--- config.mk ---
export PLATFORM = ihp-sg13g2
export DESIGN_NAME = mem_arbiter_flat
export DESIGN_NICKNAME = d
export VERILOG_FILES = /design/src/rtl/mem_arbiter_pkg.sv /design/src/rtl/mem_arbiter_if.sv /design/src/rtl/mem_arbiter.sv /design/src/flat_wrapper.sv
export SDC_FILE = /design/constraint.sdc
export NUM_CORES = 1
export LEC_CHECK = 0
export ABC_AREA = 1
export BUFFER_PORTS_ARGS = -buffer_cell sg13g2_buf_2
export CAP_MARGIN = 15
export CORE_AREA = 25 25 124 127
export CTS_BUF_LIST = sg13g2_buf_4 sg13g2_buf_8
export DETAILED_ROUTE_END_ITERATION = 8
export DIE_AREA = 0 0 149 152
export PLACE_DENSITY = 0.95
export REMOVE_ABC_BUFFERS = 1
export SLEW_MARGIN = 20
export SYNTH_ARGS = -nofsm -noshare
export SYNTH_HDL_FRONTEND = slang
export SYNTH_SLANG_ARGS = --single-unit
--- constraint.sdc ---
create_clock -name clk -period 1.6 [get_ports clk]
set_clock_uncertainty 0.05 [all_clocks]
set_input_delay 0.08 -clock clk [delete_from_list [all_inputs] [get_ports clk]]
set_output_delay 0.08 -clock clk [all_outputs]
set_load 0.05 [all_outputs]
--- src/rtl/mem_arbiter_pkg.sv ---
// mem_arbiter_pkg
//   Shared types for the memory-port arbiter. word_t and mem_addr_t are the
//   same types the core already uses on its own memory interface. The other
//   types are the arbiter FSM state, the read-return owner tag and the
//   8-bit width of the wait/burst counters.
package mem_arbiter_pkg;

  typedef logic [31:0] word_t;
  typedef logic [1:0]  mem_addr_t;
  typedef logic [7:0]  cnt_t;

  typedef enum logic {ARB, D_BURST} arb_state_t;
  typedef enum logic {OWN_C, OWN_D} owner_t;

  localparam cnt_t CntSat = 8'hFF;

endpackage

--- src/rtl/mem_arbiter_if.sv ---
// mem_arbiter_if
//   Bundles every bus signal around the arbiter.
//   c_* : core requester (req/wren/addr/size/wdata in, gnt/rvalid/rdata out)
//   d_* : DMA/debug requester, same signals plus d_lock (hold ownership)
//   mem_*/memwrite_data/memread_data : the single synchronous memory port
//   Modport slave is the arbiter's view. Modport master is the combined view
//   of both requesters and the memory.
interface mem_arbiter_if;
  import mem_arbiter_pkg::*;

  logic      c_req;
  logic      c_wren;
  word_t     c_addr;
  mem_addr_t c_size;
  word_t     c_wdata;
  logic      c_gnt;
  logic      c_rvalid;
  word_t     c_rdata;

  logic      d_req;
  logic      d_wren;
  word_t     d_addr;
  mem_addr_t d_size;
  word_t     d_wdata;
  logic      d_lock;
  logic      d_gnt;
  logic      d_rvalid;
  word_t     d_rdata;

  word_t     mem_addr;
  logic      mem_rden;
  logic      mem_wren;
  mem_addr_t mem_size;
  word_t     memwrite_data;
  word_t     memread_data;

  modport slave (
    input  c_req, c_wren, c_addr, c_size, c_wdata,
    input  d_req, d_wren, d_addr, d_size, d_wdata, d_lock,
    input  memread_data,
    output c_gnt, c_rvalid, c_rdata,
    output d_gnt, d_rvalid, d_rdata,
    output mem_addr, mem_rden, mem_wren, mem_size, memwrite_data
  );

  modport master (
    output c_req, c_wren, c_addr, c_size, c_wdata,
    output d_req, d_wren, d_addr, d_size, d_wdata, d_lock,
    output memread_data,
    input  c_gnt, c_rvalid, c_rdata,
    input  d_gnt, d_rvalid, d_rdata,
    input  mem_addr, mem_rden, mem_wren, mem_size, memwrite_data
  );

endinterface

--- src/rtl/mem_arbiter.sv ---
// mem_arbiter
//   Shares one synchronous memory port between the core (C) and a DMA/debug
//   loader (D). C has fixed priority. D wins a contested cycle once it has
//   been denied MAX_WAIT cycles in a row. D may hold the port for up to
//   MAX_BURST consecutive grants by asserting d_lock.
//   Ports:
//     clk  - clock
//     rst  - synchronous active-high reset
//     bus  - mem_arbiter_if.slave: requester handshakes and the memory port
//   Grants and mem_* outputs are combinational, so an uncontested request
//   sees no added latency. Read data is returned one cycle after the grant.
module mem_arbiter
  import mem_arbiter_pkg::*;
#(
  parameter int unsigned MAX_WAIT  = 8,
  parameter int unsigned MAX_BURST = 4
) (
  input  logic clk,
  input  logic rst,
  mem_arbiter_if.slave bus
);

  localparam cnt_t MaxWaitC  = cnt_t'(MAX_WAIT);
  localparam cnt_t MaxBurstC = cnt_t'(MAX_BURST);

  arb_state_t state_q, state_d;
  cnt_t       waitCnt_q, waitCnt_d;
  cnt_t       burstCnt_q, burstCnt_d;
  logic       rdPend_q, rdPend_d;
  owner_t     rdOwner_q, rdOwner_d;

  logic       dWin;
  logic       cGnt;
  logic       dGnt;
  cnt_t       burstNext;

  // Decide who owns the port this cycle. Inside a burst D keeps the port
  // whenever it still requests. Otherwise C wins unless D has waited long
  // enough. Reset blocks every grant so nothing reaches memory while the
  // state is being cleared.
  always_comb begin
    dWin = 1'b0;
    if (state_q == D_BURST) begin
      dWin = bus.d_req;
    end else begin
      dWin = bus.d_req & (!bus.c_req | (waitCnt_q >= MaxWaitC));
    end
    dGnt = dWin & !rst;
    cGnt = bus.c_req & !dWin & !rst;
  end

  assign bus.c_gnt = cGnt;
  assign bus.d_gnt = dGnt;

  // Drive the memory port from whichever requester owns it. The port is
  // held at all zeros when nobody owns it.
  always_comb begin
    bus.mem_addr      = '0;
    bus.mem_rden      = 1'b0;
    bus.mem_wren      = 1'b0;
    bus.mem_size      = '0;
    bus.memwrite_data = '0;
    if (cGnt) begin
      bus.mem_addr      = bus.c_addr;
      bus.mem_rden      = !bus.c_wren;
      bus.mem_wren      = bus.c_wren;
      bus.mem_size      = bus.c_size;
      bus.memwrite_data = bus.c_wdata;
    end else if (dGnt) begin
      bus.mem_addr      = bus.d_addr;
      bus.mem_rden      = !bus.d_wren;
      bus.mem_wren      = bus.d_wren;
      bus.mem_size      = bus.d_size;
      bus.memwrite_data = bus.d_wdata;
    end
  end

  // Next-state logic for the starvation counter, the burst FSM and the
  // read-return tracker. A granted D access always clears the wait count.
  // So after any burst exit the next arbitration cycle starts from zero
  // and C wins if it is waiting.
  always_comb begin
    state_d    = state_q;
    burstCnt_d = burstCnt_q;
    burstNext  = burstCnt_q + 8'd1;

    if (bus.d_req && !dGnt) begin
      waitCnt_d = (waitCnt_q == CntSat) ? waitCnt_q : waitCnt_q + 8'd1;
    end else begin
      waitCnt_d = '0;
    end

    case (state_q)
      ARB: begin
        if (dGnt && bus.d_lock && (8'd1 < MaxBurstC)) begin
          state_d    = D_BURST;
          burstCnt_d = 8'd1;
        end else begin
          burstCnt_d = '0;
        end
      end
      D_BURST: begin
        if (!bus.d_req || !bus.d_lock || (burstNext >= MaxBurstC)) begin
          state_d    = ARB;
          burstCnt_d = '0;
        end else begin
          burstCnt_d = burstNext;
        end
      end
      default: begin
        state_d    = ARB;
        burstCnt_d = '0;
      end
    endcase

    rdPend_d  = (cGnt & !bus.c_wren) | (dGnt & !bus.d_wren);
    rdOwner_d = dGnt ? OWN_D : OWN_C;
  end

  // State registers. Reset returns to plain arbitration with no read
  // outstanding.
  always_ff @(posedge clk) begin
    if (rst) begin
      state_q    <= ARB;
      waitCnt_q  <= '0;
      burstCnt_q <= '0;
      rdPend_q   <= 1'b0;
      rdOwner_q  <= OWN_C;
    end else begin
      state_q    <= state_d;
      waitCnt_q  <= waitCnt_d;
      burstCnt_q <= burstCnt_d;
      rdPend_q   <= rdPend_d;
      rdOwner_q  <= rdOwner_d;
    end
  end

  // Read data goes to both requesters unchanged. Only the owner of the
  // outstanding read sees rvalid. A reset in the return cycle squashes it.
  assign bus.c_rvalid = rdPend_q & (rdOwner_q == OWN_C) & !rst;
  assign bus.d_rvalid = rdPend_q & (rdOwner_q == OWN_D) & !rst;
  assign bus.c_rdata  = bus.memread_data;
  assign bus.d_rdata  = bus.memread_data;

endmodule

--- src/flat_wrapper.sv ---
// flat-port wrapper written by rule: the top's interface ports become plain ports
module mem_arbiter_flat import mem_arbiter_pkg::*;
#(
  parameter int unsigned MAX_WAIT  = 8,
  parameter int unsigned MAX_BURST = 4
)
  (clk, rst, bus_c_req, bus_c_wren, bus_c_addr, bus_c_size, bus_c_wdata, bus_d_req, bus_d_wren, bus_d_addr, bus_d_size, bus_d_wdata, bus_d_lock, bus_memread_data, bus_c_gnt, bus_c_rvalid, bus_c_rdata, bus_d_gnt, bus_d_rvalid, bus_d_rdata, bus_mem_addr, bus_mem_rden, bus_mem_wren, bus_mem_size, bus_memwrite_data);
  mem_arbiter_if bus_i ();
  input  logic clk;
  input  logic rst;
  input wire logic [$bits(bus_i.c_req)-1:0] bus_c_req;
  input wire logic [$bits(bus_i.c_wren)-1:0] bus_c_wren;
  input wire logic [$bits(bus_i.c_addr)-1:0] bus_c_addr;
  input wire logic [$bits(bus_i.c_size)-1:0] bus_c_size;
  input wire logic [$bits(bus_i.c_wdata)-1:0] bus_c_wdata;
  input wire logic [$bits(bus_i.d_req)-1:0] bus_d_req;
  input wire logic [$bits(bus_i.d_wren)-1:0] bus_d_wren;
  input wire logic [$bits(bus_i.d_addr)-1:0] bus_d_addr;
  input wire logic [$bits(bus_i.d_size)-1:0] bus_d_size;
  input wire logic [$bits(bus_i.d_wdata)-1:0] bus_d_wdata;
  input wire logic [$bits(bus_i.d_lock)-1:0] bus_d_lock;
  input wire logic [$bits(bus_i.memread_data)-1:0] bus_memread_data;
  output wire logic [$bits(bus_i.c_gnt)-1:0] bus_c_gnt;
  output wire logic [$bits(bus_i.c_rvalid)-1:0] bus_c_rvalid;
  output wire logic [$bits(bus_i.c_rdata)-1:0] bus_c_rdata;
  output wire logic [$bits(bus_i.d_gnt)-1:0] bus_d_gnt;
  output wire logic [$bits(bus_i.d_rvalid)-1:0] bus_d_rvalid;
  output wire logic [$bits(bus_i.d_rdata)-1:0] bus_d_rdata;
  output wire logic [$bits(bus_i.mem_addr)-1:0] bus_mem_addr;
  output wire logic [$bits(bus_i.mem_rden)-1:0] bus_mem_rden;
  output wire logic [$bits(bus_i.mem_wren)-1:0] bus_mem_wren;
  output wire logic [$bits(bus_i.mem_size)-1:0] bus_mem_size;
  output wire logic [$bits(bus_i.memwrite_data)-1:0] bus_memwrite_data;
  assign bus_i.c_req = bus_c_req;
  assign bus_i.c_wren = bus_c_wren;
  assign bus_i.c_addr = bus_c_addr;
  assign bus_i.c_size = bus_c_size;
  assign bus_i.c_wdata = bus_c_wdata;
  assign bus_i.d_req = bus_d_req;
  assign bus_i.d_wren = bus_d_wren;
  assign bus_i.d_addr = bus_d_addr;
  assign bus_i.d_size = bus_d_size;
  assign bus_i.d_wdata = bus_d_wdata;
  assign bus_i.d_lock = bus_d_lock;
  assign bus_i.memread_data = bus_memread_data;
  assign bus_c_gnt = bus_i.c_gnt;
  assign bus_c_rvalid = bus_i.c_rvalid;
  assign bus_c_rdata = bus_i.c_rdata;
  assign bus_d_gnt = bus_i.d_gnt;
  assign bus_d_rvalid = bus_i.d_rvalid;
  assign bus_d_rdata = bus_i.d_rdata;
  assign bus_mem_addr = bus_i.mem_addr;
  assign bus_mem_rden = bus_i.mem_rden;
  assign bus_mem_wren = bus_i.mem_wren;
  assign bus_mem_size = bus_i.mem_size;
  assign bus_memwrite_data = bus_i.memwrite_data;
  mem_arbiter #(.MAX_WAIT(MAX_WAIT), .MAX_BURST(MAX_BURST)) u_core (.clk(clk), .rst(rst), .bus(bus_i));
endmodule
==> results by group <==
Critical path
  • CP most frequent cell: nand2_2
  • CP Capture Type: primary output
  • Crit path buf inv count: 3
  • CP cell instances: nor4_2 -> nand2_2 -> nand2_1 -> nand2_2 -> buf_4 -> buf_1 -> o21ai_1 -> buf_2
  • Critical path depth: 8
  • Slowest cell on the critical path: dfrbpq_1
  • Setup CP Type: register to primary output
  • R2r worst-path depth: 8
  • CP delay by family, top: buffers and inverters
  • Worst EP required: around 1.5 ns
  • FF-to-FF Start: u_core.waitCnt_q[4]
  • Crit path max fanout: 8
  • Reg2Reg Setup Slack: 0.45 ns
  • CP Launch Type: register
  • CP arrival: 1.31 ns
  • Crit Reg-Reg Endpoint: u_core.rdPend_q
  • Max incr delay on CP: between 0.15 and 0.2 ns

Floorplanning
  • Starting Density: 36.49%
  • Die area: about 0.023 sq mm
  • N_taps: 0
  • Die Height: roughly 150 um
  • Ports: a little over 300
  • Area of the core: between 0.009 and 0.01 sq mm
  • Row Count: 26
  • Die width: roughly 150 um

STA
  • Slew Limit Headroom: between 80 and 90%
  • Fmax: about 690 MHz
  • Period minus WS final: between 1 and 1.5 ns
  • Worst-Margin Slew: about 0.25 ns
  • Final hold vios: 0
  • Final Max Tran Viols: 0
  • Pins over their fanout limit: 0
  • Final worst setup slack: between 0.15 and 0.2 ns
  • RSZ-0062 raised after global routing: false
  • Setup_tns: 0 ns
  • Final setup fails: 0
  • Tcrit/Tclk final: between 90 and 100%

Power
  • Clock power frac: roughly 15%
  • Pint: approximately 950 uW
  • Sequential Power Share: 47.8%
  • Switching power total: ~420 uW
  • Final Total Pwr: 1.375 mW
  • Leak: 306.8 nW
  • Peak VDD IR: ~0.0035 V
  • PwrDens: 257.7 mW/mm^2
  • Combinational share of power: 37.3%
  • Switching Share: 30.75%

Hold path
  • Hold Path Cell Cnt: 2
  • Hold path startpoint: bus_d_wren
  • Min-Delay Endpoint: u_core.rdPend_q
  • HP Class: primary input to register

Drt
  • WL/cell: 29.86 um
  • Vias: between 2,000 and 3,000
  • Via/cell ratio: 5.115
  • Routed WL: 16,600 um
  • DRT iter0 DRCs: 204
  • DRC Markers: 0
  • DR pass1 iterations: 4
  • Detail Route Antenna Nets: 0

Cells and area
  • Final core occ: between 50% and 60%
  • Antenna cells: 0
  • Fillers: approximately 560
  • Post-route insts no fill: ~560
  • Area grow syn2layout: 51.26%
  • Share of cells above drive strength 1: between 40% and 50%
  • Nets: 728

Clock network
  • Number of buffers created by CTS: 5
  • CTS tree: done
  • Max clock buf depth: 2
  • Clock transition at path regs: about 0.040 ns
  • H-Tree Depth: 2
  • Cts hold-fix bufs: 0
  • CTS Root Cell: buf_4
  • TritonCTS Sinks: 19
  • Skew-Pair Late Insertion Delay: 0.18 ns

Place
  • Final HPWL DP: roughly 15,000 um
  • GP Congestion: ~0.64
  • Inst Count DP: ~550
  • PortBufs: 210
  • DP Worst Slack: around 0.27 ns

Synthesis
  • Yosys warns: 1
  • Synth top area cells: dfrbpq_1 26%, o21ai_1 18%, nand2_1 16%, buf_1 15%, inv_1 13%
  • Cells after Synth: ~360
  • Yosys top cell by area: dfrbpq_1
  • Library cells used by synthesis: 19
  • Top cells by count, synth: 84 x inv_1, 77 x nand2_1, 71 x buf_1
  • Synthesized area per cell: 9.695 sq um
  • FF+latch count, synth: 19
  • Post-synthesis sequential area ratio: about a quarter
  • Synthesized cell area: about 0.0035 sq mm
  • Dominant synthesized flop cell: dfrbpq_1
  • Most frequent cell after synthesis: inv_1
  • Top-area cell type share of the netlist area: 26.38%

GRT
  • Grt ovf: 0
  • Vias in the first global route: 2,655
  • Pin count of the biggest net entering global routing: 9
  • First-pass GRT wire length: approximately 22,000 um
  • Initial antenna violation count: 0
  • Total GRT Usage: about 9.2%

Outcome
  • Outcome: complete, no violations

Flow run
  • Max cap viols: 0
-- state kept, by name (all words and copies together), names as in the netlist --
register and cells:
u_core.burstCnt_q 8, u_core.rdOwner_q 1, u_core.rdPend_q 1, u_core.state_q 1, u_core.waitCnt_q 8
-- cell type report --
cell class                      count  area (sq um)  area share, %
Clock buffer                        5         72.58          1.360
Tie cell                           29         210.5          3.943
Multi-Input combinational cell    180          1513          28.35
Inverter                           85         464.5          8.702
Sequential cell                    19         930.8          17.44
Timing Repair Buffer              237          2141          40.11
Clock inverter                      1         5.443         0.1020
-- stage by stage --
| step | instance area [sq um] | hold WS, ns |
|---|---|---|
| 2_1_floorplan | 3119 | 0.1100 |
| 3_5_place_dp | 5202 | 0.1150 |
| 5_1_grt | 5338 | 0.02235 |
| 4_1_cts | 5280 | 0.02984 |
| 3_3_place_gp | 5202 | 0.1150 |
| 6_report | 5338 | 0.04008 |
-- cell families (layout without fill, tap and decap cells) --
family / count (synthesis) / count (layout) / synth area share (%)
buffers and inverters: 163 / 328 / 30.33
XOR/XNOR: 1 / 1 / 0.4113
other: 2 / 29 / 0.4113
AO/OA/AOI/OAI: 76 / 76 / 19.54
flip-flops: 19 / 19 / 26.38
AND/OR/NAND/NOR: 103 / 103 / 22.93
-- power by group through the flow --
| stage | combinational (mW) | sequential [mW] | clock [mW] |
|---|---|---|---|
| after floorplan | 0.272 | 0.662 | 0 |
| after global placement | 0.492 | 0.662 | 0 |
| after detailed placement | 0.502 | 0.663 | 0 |
| after CTS | 0.504 | 0.657 | 0.211 |
| after global routing | 0.545 | 0.658 | 0.227 |
| final | 0.513 | 0.657 | 0.205 |
-- layout by cell type (no fill, tap or decap) --
cell,n
buf_2,208
inv_1,85
nand2_1,77
o21ai_1,69
buf_1,23
dfrbpq_1,19
tiehi,19
buf_4,11
tielo,10
a21oi_1,7
nor3_1,6
nand3_1,6
nor2_1,4
nor2b_1,4
nand2_2,3
nand4_1,2
nor4_2,1
inv_2,1
xor2_1,1
-- worst max-delay path by stage --
stage	start	endpoint	slack, ns
final	u_core.waitCnt_q[4]	bus_memwrite_data[22]	0.16
after detailed placement	u_core.waitCnt_q[4]	bus_memwrite_data[17]	0.27
after CTS	u_core.waitCnt_q[4]	bus_memwrite_data[17]	0.07
after global routing	u_core.waitCnt_q[4]	bus_memwrite_data[14]	0.01
after global placement	u_core.waitCnt_q[4]	bus_mem_addr[25]	0.31
after floorplan	u_core.waitCnt_q[4]	bus_mem_rden	-0.26
-- repair_timing --
item	4_1_cts	5_1_grt
setup endpoints to repair	0	29
setup buffers	0	3
gates resized for setup	0	8
-- metal layers --
metal   vias to the layer above  part of all wire (%)  GRT usage [%]  wire (um)
Metal1                     1400                     -              -          -
Metal2                     1237                    50          21.30       8260
Metal3                      136                    41          13.79       6888
Metal4                       71                   4.3              0        720
Metal5                        -                   4.4          2.043        732
No activity file was read; power rests on OpenSTA's default activity.
